[config.mk]
export PLATFORM = asap7
export DESIGN_NAME = pipe_stall_ctrl
export DESIGN_NICKNAME = d
export VERILOG_FILES = /design/src/rtl/pipe_stall_ctrl.sv
export SDC_FILE = /design/constraint.sdc
export NUM_CORES = 1
export LEC_CHECK = 0
export CAP_MARGIN = 20
export CORE_UTILIZATION = 40
export CORNER = BC
export CTS_CLUSTER_DIAMETER = 40
export CTS_CLUSTER_SIZE = 12
export DETAILED_ROUTE_END_ITERATION = 12
export DONT_BUFFER_PORTS = 1
export GPL_ROUTABILITY_DRIVEN = 0
export PLACE_DENSITY = 0.55
export SLEW_MARGIN = 40
export SYNTH_ARGS = -nofsm -noshare
export SYNTH_HDL_FRONTEND = slang
export SYNTH_SLANG_ARGS = --single-unit
[constraint.sdc]
# times in ps, capacitances in fF
create_clock -name clk -period 540 [get_ports clk]
set_input_delay 108 -clock clk [delete_from_list [all_inputs] [get_ports clk]]
set_output_delay 108 -clock clk [all_outputs]
set_load 2 [all_outputs]
[src/rtl/pipe_stall_ctrl.sv]
// Stall/flush controller for the five-stage pipeline: operand-timing hazards,
// multiply/divide busy tracking and a saturating stalled-cycle counter.
module pipe_stall_ctrl #(
  parameter int MULT_CYC = 5,
  parameter int DIV_CYC  = 10
) (
  input  logic        clk,
  input  logic        reset,
  input  logic [4:0]  d_rs,
  input  logic [4:0]  d_rt,
  input  logic [1:0]  d_tuse_rs,
  input  logic [1:0]  d_tuse_rt,
  input  logic        d_md,
  input  logic [4:0]  e_wa,
  input  logic [1:0]  e_tnew,
  input  logic [4:0]  m_wa,
  input  logic [1:0]  m_tnew,
  input  logic        e_start,
  input  logic        e_md_op,
  output logic        stall,
  output logic        pc_we,
  output logic        d_we,
  output logic        e_flush,
  output logic        md_busy,
  output logic [31:0] stall_cnt
);

  localparam logic [3:0] MULT_LD = 4'(MULT_CYC);
  localparam logic [3:0] DIV_LD  = 4'(DIV_CYC);

  typedef enum logic {IDLE, BUSY} state_t;

  state_t      state;
  logic [3:0]  cnt_reg;
  logic [3:0]  cnt_next;
  logic [31:0] stall_cnt_reg;
  logic [31:0] stall_cnt_next;

  logic [1:0][4:0] src;
  logic [1:0][1:0] tuse;
  logic [1:0]      data_hz;
  logic            md_hz;

  assign src  = {d_rt, d_rs};
  assign tuse = {d_tuse_rt, d_tuse_rs};

  // One hazard detector per source operand; tuse = 3 can never lose the strict compare.
  genvar gi;
  generate
    for (gi = 0; gi < 2; gi++) begin : g_src
      assign data_hz[gi] = (src[gi] != 5'd0) &&
                           (((src[gi] == e_wa) && (e_tnew > tuse[gi])) ||
                            ((src[gi] == m_wa) && (m_tnew > tuse[gi])));
    end
  endgenerate

  assign md_busy = (cnt_reg != 4'd0);
  assign md_hz   = d_md && (e_start || md_busy);

  // Forced low in reset so downstream registers load their own reset values.
  assign stall   = !reset && (|data_hz || md_hz);
  assign pc_we   = ~stall;
  assign d_we    = ~stall;
  assign e_flush = stall;

  assign state     = md_busy ? BUSY : IDLE;
  assign stall_cnt = stall_cnt_reg;

  always_comb begin
    cnt_next = cnt_reg;
    case (state)
      IDLE: begin
        if (e_start) cnt_next = e_md_op ? DIV_LD : MULT_LD;
      end
      BUSY: begin
        // A start while busy is illegal (the pipeline is stalled) and is ignored.
        cnt_next = cnt_reg - 4'd1;
      end
      default: cnt_next = 4'd0;
    endcase
  end

  always_comb begin
    stall_cnt_next = stall_cnt_reg;
    if (stall && (stall_cnt_reg != 32'hFFFF_FFFF)) stall_cnt_next = stall_cnt_reg + 32'd1;
  end

  always_ff @(posedge clk) begin
    if (reset) begin
      cnt_reg       <= 4'd0;
      stall_cnt_reg <= 32'd0;
    end else begin
      cnt_reg       <= cnt_next;
      stall_cnt_reg <= stall_cnt_next;
    end
  end

endmodule

* Yosys cells after proc, flatten, opt, wreduce, memory -nomap -nowiden *
Cells that the tools add are included.
W data, S select, Z words.

storage, ports and cells
  register bits after elaboration = 36
  input bits = 33
  output and inout bits = 37
  word-level logic and storage cells = 38

cells by class
  add/subtract/negate cells = 2
  order comparisons = 4
  equality and inequality tests = 6
  muxes and demuxes = 4
  bitwise logic cells = 2
  reductions and logical operators = 18

operator list
  kind                     count
  $add A32 B1 Y32 const B  1
  $ne A32 B32 Y1 const B   1
  $eq A5 B5 Y1             4
  $reduce_bool A5 Y1       2
  $logic_and A1 B1 Y1      9
  $gt A2 B2 Y1             4
  $mux W4                  2
  $pmux W4 S2              1
  $logic_or A1 B1 Y1       4
  $reduce_bool A4 Y1       1
  $sub A4 B1 Y4 const B    1
  $ne A2 B2 Y1 const B     1
  $not A1 Y1               2
  $reduce_or A2 Y1         1
  $logic_not A1 Y1         1
  $mux W1                  1

* Logic depth before layout (Yosys ltp) *
Gate-level depths: netlist (run 1).

  depth after elaboration = 8
  depth in mapped cells = 9

* Worst setup path after synthesis (run 1) *
No wires, ideal clock.

  path type = input -> output
  start = input port m_wa[2]
  end = output port stall
  data arrival time = 274.6 ps
  path slack = 157.4 ps
  stages = 8
  path through = XNOR2x2 AND4x1 AND3x1 AO22x1 AOI221x1 INVx1 BUFx2 BUFx2

on the way
  cells in the longest elaborated chain, start to end = 7

ends and longest elaborated chain
  item                     RTL line  source
  start, declared          16        input logic [4:0] m_wa,
  $eq A5 B5 Y1             53        ((src[gi] == m_wa) && (m_tnew > tuse[gi])));
  $logic_and A1 B1 Y1      53
  $logic_or A1 B1 Y1       52        (((src[gi] == e_wa) && (e_tnew > tuse[gi])) ||
  $logic_and A1 B1 Y1      51        assign data_hz[gi] = (src[gi] != 5'd0) &&
  $reduce_or A2 Y1 (*)     61        assign stall = !reset && (|data_hz || md_hz);
  $logic_or A1 B1 Y1 (*)   61
  $logic_and A1 B1 Y1 (*)  61
  end, declared            20        output logic stall,

Mark *: on every way between the ends. The rest lies on a longest branch, timed or not.

* Worst setup path in the final report (run 1) *
  start = input port reset
  end = output port stall

on the way
  cells in the longest elaborated chain, start to end = 2

ends and longest elaborated chain
  item                 RTL line  source
  start, declared      8         input logic reset,
  $logic_not A1 Y1     61
  $logic_and A1 B1 Y1  61

Every way passes these cells.

==> qor.yml, run 1 <==
timing:
  fmaxAchievable_ghz: 2.39
  clock_skew_ps: 3.98
  period_share: 0.774
  maxSlewHeadroom: 0.662
  final_hold_viol_count: 0
  rsz0062_at_grt: "no"
  finalSetupViolCount: 0
  min_period_ps: 418
  tns_ps: 0
  slew_viol_final: 0
  tightest_slew_ps: 108
placed_design:
  io_buffers: 0
  hpwlAfterDp_um: 548
routing:
  vias_per_cell: 7.16
  wl_um: 722
  first_pass_iters: 4
  antenna_left: 0
  routed-via-count: 2505
  avgRoutedWirePerCell_um: 2.06
  drc: 0
  drt_iter0_drc: 54
cells_and_area:
  final-seq-area_um2: 10.5
  layout-drive-gt1-share: 0.266
  antennaDiodeCount: 0
  synthToLayoutAreaGrowth_pct: 4.65
  fillers: 458
  largest_reg_flops: 32
  fin_nets: 315
  multi_input_area_um2: 21.6
clocking:
  htree_levels: 2
  post_cts_resized: 0
  cts_tree: "built"
  cts-buffers-inserted: 5
  path_clk_slew_ps: 24
  root_buffer: "BUFx2"
  clk_path_buf_depth: 2
  cts_hold_buffers: 0
  clock-sinks: 36
  cts_setup_buffers: 0
  insertion_delay_ps: 40
grt:
  grt_use_total: 0.0700
  grt_pass1_vias: 2423
  grt_pass1_wl_um: 1140
  grt.overflow.total: 0
  grt_max_degree: 32
critical_path:
  end_kind: "output pin"
  worstSetupPathType: "in2out"
  required_ps: 432
  path_max_fanout: 31
  crit_path_start_kind: "input pin"
  cp.arrival_ps: 310
die:
  die_h_um: 11.4
  start_util: 0.410
  die_w_um: 11.4
  die_area_um2: 129
  rows: 34
  core_um2: 85.8
  top_level_ports: 70
yosys:
  syn_nets: 321
  synth_seq_cells: 36
  syn_inst: 288
  ys.warnings.count: 1
  synthDistinctLibCells: 34
  avgSynthCellArea_um2: 0.122
  netlist_area_um2: 35.1
  ys_seq_area_frac: 0.299
worst_hold_path:
  min-delay-path-class: "reg2reg"
job:
  maxCapViolations: 0
power_and_ir_drop:
  ir_worst_vdd_mv: 1.30
  powerDensity_mw_per_mm2: 6310
  p_leak_nw: 22.4
  fin_total_pwr_w: 0.000232
run_status:
  status: "complete, no violations"
## critical path, stage by stage
cell and delay (ps):
INVx1 43, OA211x2 53, AOI221x1 11, BUFx3 37, INVx1 10, BUFx3 36
## stage by stage
step / cell area (um^2) / setup slack (ps) / instances / utilization / hold slack [ps]
after floorplan: 35.1 / 157 / 288 / - / 36.3
after global placement: 36.1 / 123 / 343 / 0.421 / 38.0
after detailed placement: 36.1 / 122 / 343 / 0.421 / 38.1
after CTS: 36.8 / 122 / 350 / 0.429 / 39.0
after global routing: 36.8 / 111 / 350 / 0.429 / 40.5
final: 36.8 / 122 / 350 / 0.429 / 38.9
## where the power goes
part	total, W	internal, W	switching, W
Combinational	0.0000574	0.0000286	0.0000289
Clock	0.0000620	0.0000274	0.0000346
Sequential	0.000112	0.000107	0.00000508
Total	0.000232	0.000163	0.0000685
## cell usage after synthesis
cell type	count	area [um^2]
AND4x1	10	1.02
AO22x1	4	0.525
AOI21x1	8	0.933
BUFx6f	1	0.146
AOI221x1	3	0.612
OR5x1	10	1.17
NOR3x1	2	0.321
NOR2x1	10	0.875
OA211x2	8	0.933
OAI21x1	5	0.583
OAI22x1	2	0.292
AO32x1	1	0.117
OR3x2	1	0.102
OA31x2	1	0.219
OR3x1	13	1.14
AND2x2	12	1.05
NAND2x1	12	1.05
AO21x1	17	1.49
OR4x1	14	1.43
AND5x1	2	0.233
XNOR2x2	21	3.37
INVx1	42	1.84
AO21x2	1	0.102
BUFx2	12	0.875
MAJx2	1	0.131
AO221x1	1	0.146
OR2x2	4	0.350
OA21x2	14	1.43
BUFx3	2	0.175
AND3x1	15	1.31
DFFHQNx1	36	10.5
AO31x2	1	0.233
NOR2x2	1	0.146
NOR3x2	1	0.292
## routing by layer
layer / routed length [um] / part of all wire / global-route usage / vias up
M7: 0 / 0 / 0 / -
M6: 0 / 0 / 0 / 0
M5: 46 / 0.064 / 0.0235 / 0
M4: 93 / 0.13 / 0.0438 / 45
M3: 312 / 0.43 / 0.133 / 156
M2: 270 / 0.37 / 0.144 / 1303
M1: - / - / - / 1001
## layout make-up
class / instances / share of cell area
multi-input cells: 195 / 0.587
flip-flops and latches: 36 / 0.286
well taps: 68 / 0.0539
inverters: 42 / 0.0500
clock buffers: 7 / 0.0182
repair buffers: 2 / 0.00476
## logic make-up after synthesis
logic type / share of synthesized area
AO/OA/AOI/OAI: 0.217
AND/OR/NAND/NOR: 0.298
XOR/XNOR: 0.0959
buffers and inverters: 0.0863
adder cells (fa/ha/maj): 0.00374
flip-flops: 0.299
## cells in the final DEF (no fill, tap or decap), types with 2 or more instances in the layout
master / Yosys / final
OR5x1: 10 / 10
XNOR2x2: 21 / 21
AND5x1: 2 / 2
NOR2x1: 10 / 10
AOI21x1: 8 / 8
OR2x2: 4 / 4
AO22x1: 4 / 4
OAI21x1: 5 / 5
AND3x1: 15 / 15
AO21x1: 17 / 17
OR3x1: 13 / 13
AOI221x1: 3 / 3
BUFx2: 12 / 6
NAND2x1: 12 / 12
AND2x2: 12 / 12
OA211x2: 8 / 8
DFFHQNx1: 36 / 36
OAI22x1: 2 / 2
BUFx3: 2 / 2
INVx1: 42 / 42
OA21x2: 14 / 14
NOR3x1: 2 / 2
OR4x1: 14 / 14
AND4x1: 10 / 10
## final timing paths
kind | depth (start not counted) | slack [ps] | start | endpoint
setup / recovery | 6 | 122 | reset | stall
hold / removal | 1 | 39 | stall_cnt[31]$_SDFFE_PP0P_ | stall_cnt[31]$_SDFFE_PP0P_
setup reg to reg | 7 | 223 | stall_cnt[2]$_SDFFE_PP0P_ | stall_cnt[29]$_SDFFE_PP0P_
hold reg to reg | 1 | 39 | stall_cnt[31]$_SDFFE_PP0P_ | stall_cnt[31]$_SDFFE_PP0P_
Note: power is estimated with default switching activity, not from simulation.
==> run 2: changes to the inputs <==
- clock period: 540 -> 420 ps (I/O delays scaled with it)
==> qor.yml, run 2 (synthesized netlist as in run 1, its figures left out) <==
grt:
  grt_use_total: 0.0702
  grt_pass1_wl_um: 1140
  grt_max_degree: 32
  grt_use_m3: 0.134
  grt_pass1_vias: 2386
  top_usage_layer: "M2"
  m4_usage: 0.0444
  grt.overflow.total: 0
  grtUsagem2: 0.144
die:
  die_h_um: 11.4
  die_area_um2: 129
  top_level_ports: 70
  core_um2: 85.8
  start_util: 0.410
  die_w_um: 11.4
  rows: 34
cells_and_area:
  final-seq-area_um2: 10.5
  synthToLayoutAreaGrowth_pct: 5.07
  antennaDiodeCount: 0
  fillers: 440
  mostFrequentLayoutCell: "INVx1"
  fin_util: 0.430
  fin_nets: 316
  layout_common_cells: "42 x INVx1, 36 x DFFHQNx1, 21 x XNOR2x2, 17 x AO21x1, 15 x AND3x1"
  layout-drive-gt1-share: 0.269
  multi_input_area_um2: 21.6
  largest_reg_flops: 32
power_and_ir_drop:
  switching_share: 0.289
  pwr-share-seq: 0.488
  internal-power_w: 0.000211
  powerDensity_mw_per_mm2: 8030
  comb_power_share: 0.252
  ir_worst_vdd_mv: 2.29
  p_leak_nw: 22.5
  switching_power_w: 0.0000857
  p_clk_frac: 0.260
clocking:
  post_cts_resized: 0
  root_buffer: "BUFx2"
  cts_setup_buffers: 0
  cts-buffers-inserted: 5
  clock-sinks: 36
  htree_levels: 2
  insertion_delay_ps: 38
  cts_tree: "built"
  path_clk_slew_ps: 24
  clk_path_buf_depth: 2
  cts_hold_buffers: 0
critical_path:
  path_max_fanout: 17
  worstSetupPathType: "reg2reg"
  slowest_delay_ps: 76
  crit_path_start: "stall_cnt[0]$_SDFFE_PP0P_"
  crit_path_start_kind: "register"
  reg2reg_depth: 7
  cpMaxStageDelayCell: "OR5x1"
  cp.arrival_ps: 351
  critical_path.top_delay_family: "simple AND/OR/NAND/NOR gates"
  crit_cells: 7
  worst-path-buf-inv: 0
  end_kind: "register"
  r2r_start: "stall_cnt[0]$_SDFFE_PP0P_"
  required_ps: 459
  path_cells: "OR4x1 -> OR5x1 -> NOR3x2 -> NOR2x2 -> AND5x1 -> OA21x2 -> AO21x2"
routing:
  drt-m2-wl_um: 261
  wl_m3_um: 314
  wl_um: 718
  drc: 0
  vias_per_cell: 7.18
  antenna_left: 0
  avgRoutedWirePerCell_um: 2.05
  routed-via-count: 2519
  first_pass_iters: 4
  drt_iter0_drc: 56
  wl_m4_um: 94
worst_hold_path:
  min-delay-path-class: "reg2reg"
  holdPathStages: 1
  min_from: "stall_cnt[31]$_SDFFE_PP0P_"
timing:
  tns_ps: 0
  clock_skew_ps: 3.41
  slew_viol_final: 0
  fmaxAchievable_ghz: 3.20
  period_share: 0.744
  min_period_ps: 312
  tightest_slew_ps: 103
  finalSetupViolCount: 0
  rsz0062_at_grt: "no"
  final_hold_viol_count: 0
  maxSlewHeadroom: 0.679
job:
  maxCapViolations: 0
placed_design:
  hpwlAfterDp_um: 551
  io_buffers: 0
run_status:
  status: "complete, no violations"
## run 2: metrics by stage
step	total power (W)	area [um^2]	worst slack, ps	cells	hold WS [ps]
2_1_floorplan	0.000221	35.1	85.4	288	36.3
3_3_place_gp	0.000225	36.2	115	344	37.4
3_5_place_dp	0.000225	36.2	109	344	37.2
4_1_cts	0.000299	36.9	113	351	38.2
5_1_grt	0.000305	36.9	97.5	351	37.9
6_report	0.000296	36.9	108	351	38.4
## run 2: power groups by stage
stage | Sequential [W] | Clock [W] | Combinational [W]
global route | 0.000145 | 0.0000822 | 0.0000783
detailed placement | 0.000150 | 0 | 0.0000753
global placement | 0.000150 | 0 | 0.0000755
CTS | 0.000145 | 0.0000787 | 0.0000753
finish | 0.000145 | 0.0000770 | 0.0000749
floorplan | 0.000149 | 0 | 0.0000719
## run 2: cell type report
class,count,area share
multi-input combinational,195,0.585
sequential,36,0.284
tap,68,0.0537
inverter,42,0.0498
clock buffer,7,0.0182
timing repair buffer,3,0.00869
## run 2: metal layers
layer / vias up / part of all wire
M7: - / 0
M4: 43 / 0.13
M6: 0 / 0
M2: 1318 / 0.36
M3: 155 / 0.44
M1: 1003 / -
M5: 0 / 0.065
## run 2: final timing paths
check,slack [ps],endpoint
max reg2reg,108,stall_cnt[29]$_SDFFE_PP0P_
min,38,stall_cnt[31]$_SDFFE_PP0P_
min reg2reg,38,stall_cnt[31]$_SDFFE_PP0P_
max,108,stall_cnt[29]$_SDFFE_PP0P_
==> run 3: changes to the inputs <==
- clock period: 420 -> 295 ps (I/O delays scaled with it)
==> qor.yml, run 3 (synthesized netlist as in run 1, its figures left out) <==
die:
  start_util: 0.410
  die_h_um: 11.4
  die_w_um: 11.4
  die_area_um2: 129
  core_um2: 85.8
  rows: 34
  top_level_ports: 70
timing:
  rsz0062_at_grt: "no"
  final_hold_viol_count: 0
  tightest_slew_ps: 74.2
  finalSetupViolCount: 0
  slew_viol_final: 0
  tns_ps: 0
  min_period_ps: 282
  clock_skew_ps: 3.69
  period_share: 0.956
  fmaxAchievable_ghz: 3.55
  whs_ps: 14.4
  maxSlewHeadroom: 0.768
power_and_ir_drop:
  switching_power_w: 0.000123
  switching_share: 0.291
  fin_total_pwr_w: 0.000423
  powerDensity_mw_per_mm2: 11300
  pwr-share-seq: 0.487
  ir_worst_vdd_mv: 2.08
  p_leak_nw: 23.4
  comb_power_share: 0.251
  internal-power_w: 0.000300
  p_clk_frac: 0.262
critical_path:
  cp.arrival_ps: 223
  slowest_delay_ps: 49
  path_max_fanout: 23
  cpMaxStageDelayCell: "DFFHQNx1"
  crit_path_start_kind: "register"
  required_ps: 236
  worstSetupPathType: "reg2out"
  critical_path.top_delay_family: "simple AND/OR/NAND/NOR gates"
  end_kind: "output pin"
  path_cells: "AND3x1 -> NAND2x1 -> OA21x2 -> AOI221x1 -> BUFx3"
  worst-path-buf-inv: 1
routing:
  vias_per_cell: 7.16
  antenna_left: 0
  drc: 0
  drt_iter0_drc: 61
  wl_um: 746
  avgRoutedWirePerCell_um: 2.09
  first_pass_iters: 4
  routed-via-count: 2555
placed_design:
  hpwlAfterDp_um: 565
  io_buffers: 0
clocking:
  cts_tree: "built"
  root_buffer: "BUFx2"
  cts-buffers-inserted: 5
  insertion_delay_ps: 39
  cts_setup_buffers: 0
  clk_path_buf_depth: 2
  cts_hold_buffers: 0
  post_cts_resized: 0
  htree_levels: 2
  path_clk_slew_ps: 23
  clock-sinks: 36
run_status:
  status: "complete, no violations"
grt:
  grt_pass1_vias: 2416
  grt_use_total: 0.0712
  grt.overflow.total: 0
  grt_pass1_wl_um: 1150
  grt_max_degree: 32
cells_and_area:
  layout-drive-gt1-share: 0.284
  layout_common_cells: "42 x INVx1, 36 x DFFHQNx1, 21 x XNOR2x2, 17 x AO21x1, 15 x AND3x1"
  synthToLayoutAreaGrowth_pct: 6.56
  fin_nets: 322
  mostFrequentLayoutCell: "INVx1"
  antennaDiodeCount: 0
  largest_reg_flops: 32
worst_hold_path:
  min-delay-path-class: "in2reg"
job:
  maxCapViolations: 0
[run 3: cell count changes in the layout (fill, tap and decap cells not counted)]
| cell | previous run | this run |
|---|---|---|
| BUFx3 | 2 | 8 |
[run 3: metrics by stage]
stage	instance area, um^2	setup slack, ps	cells	util
floorplan	35.1	10.4	288	-
global placement	36.8	33.0	350	0.429
detailed placement	36.8	32.6	350	0.429
CTS	37.4	15.2	357	0.436
global route	37.4	4.07	357	0.436
finish	37.4	13.0	357	0.436
[run 3: final cells by class]
cell class | instances | area [um^2]
clock buffer | 7 | 0.671
fill | 486 | 48.3
inverter | 42 | 1.84
multi-input combinational | 195 | 21.6
sequential | 36 | 10.5
tap | 68 | 1.98
timing repair buffer | 9 | 0.846
[run 3: final timing paths]
check | from | end | slack, ps | cells past startpoint
max reg2reg | stall_cnt[2]$_SDFFE_PP0P_ | stall_cnt[5]$_SDFFE_PP0P_ | 43 | 7
max | cnt_reg[1]$_SDFFE_PP0P_ | d_we | 13 | 5
min | reset | stall_cnt[31]$_SDFFE_PP0P_ | 14 | 1
min reg2reg | stall_cnt[31]$_SDFFE_PP0P_ | stall_cnt[31]$_SDFFE_PP0P_ | 38 | 1
[run 3: power by group through the flow]
stage	Sequential [W]	Combinational, W	Clock, W
2_1_floorplan	0.000213	0.000102	0
3_3_place_gp	0.000214	0.000107	0
3_5_place_dp	0.000214	0.000107	0
4_1_cts	0.000206	0.000107	0.000113
5_1_grt	0.000207	0.000111	0.000117
6_report	0.000206	0.000106	0.000111
[run 3: per-layer routing]
layer	GRT usage	vias to the layer above	wire length [um]
M5	0.0185	0	42
M3	0.139	151	339
M1	-	1015	-
M6	0	0	0
M4	0.0428	39	95
M2	0.148	1350	268
M7	0	-	0
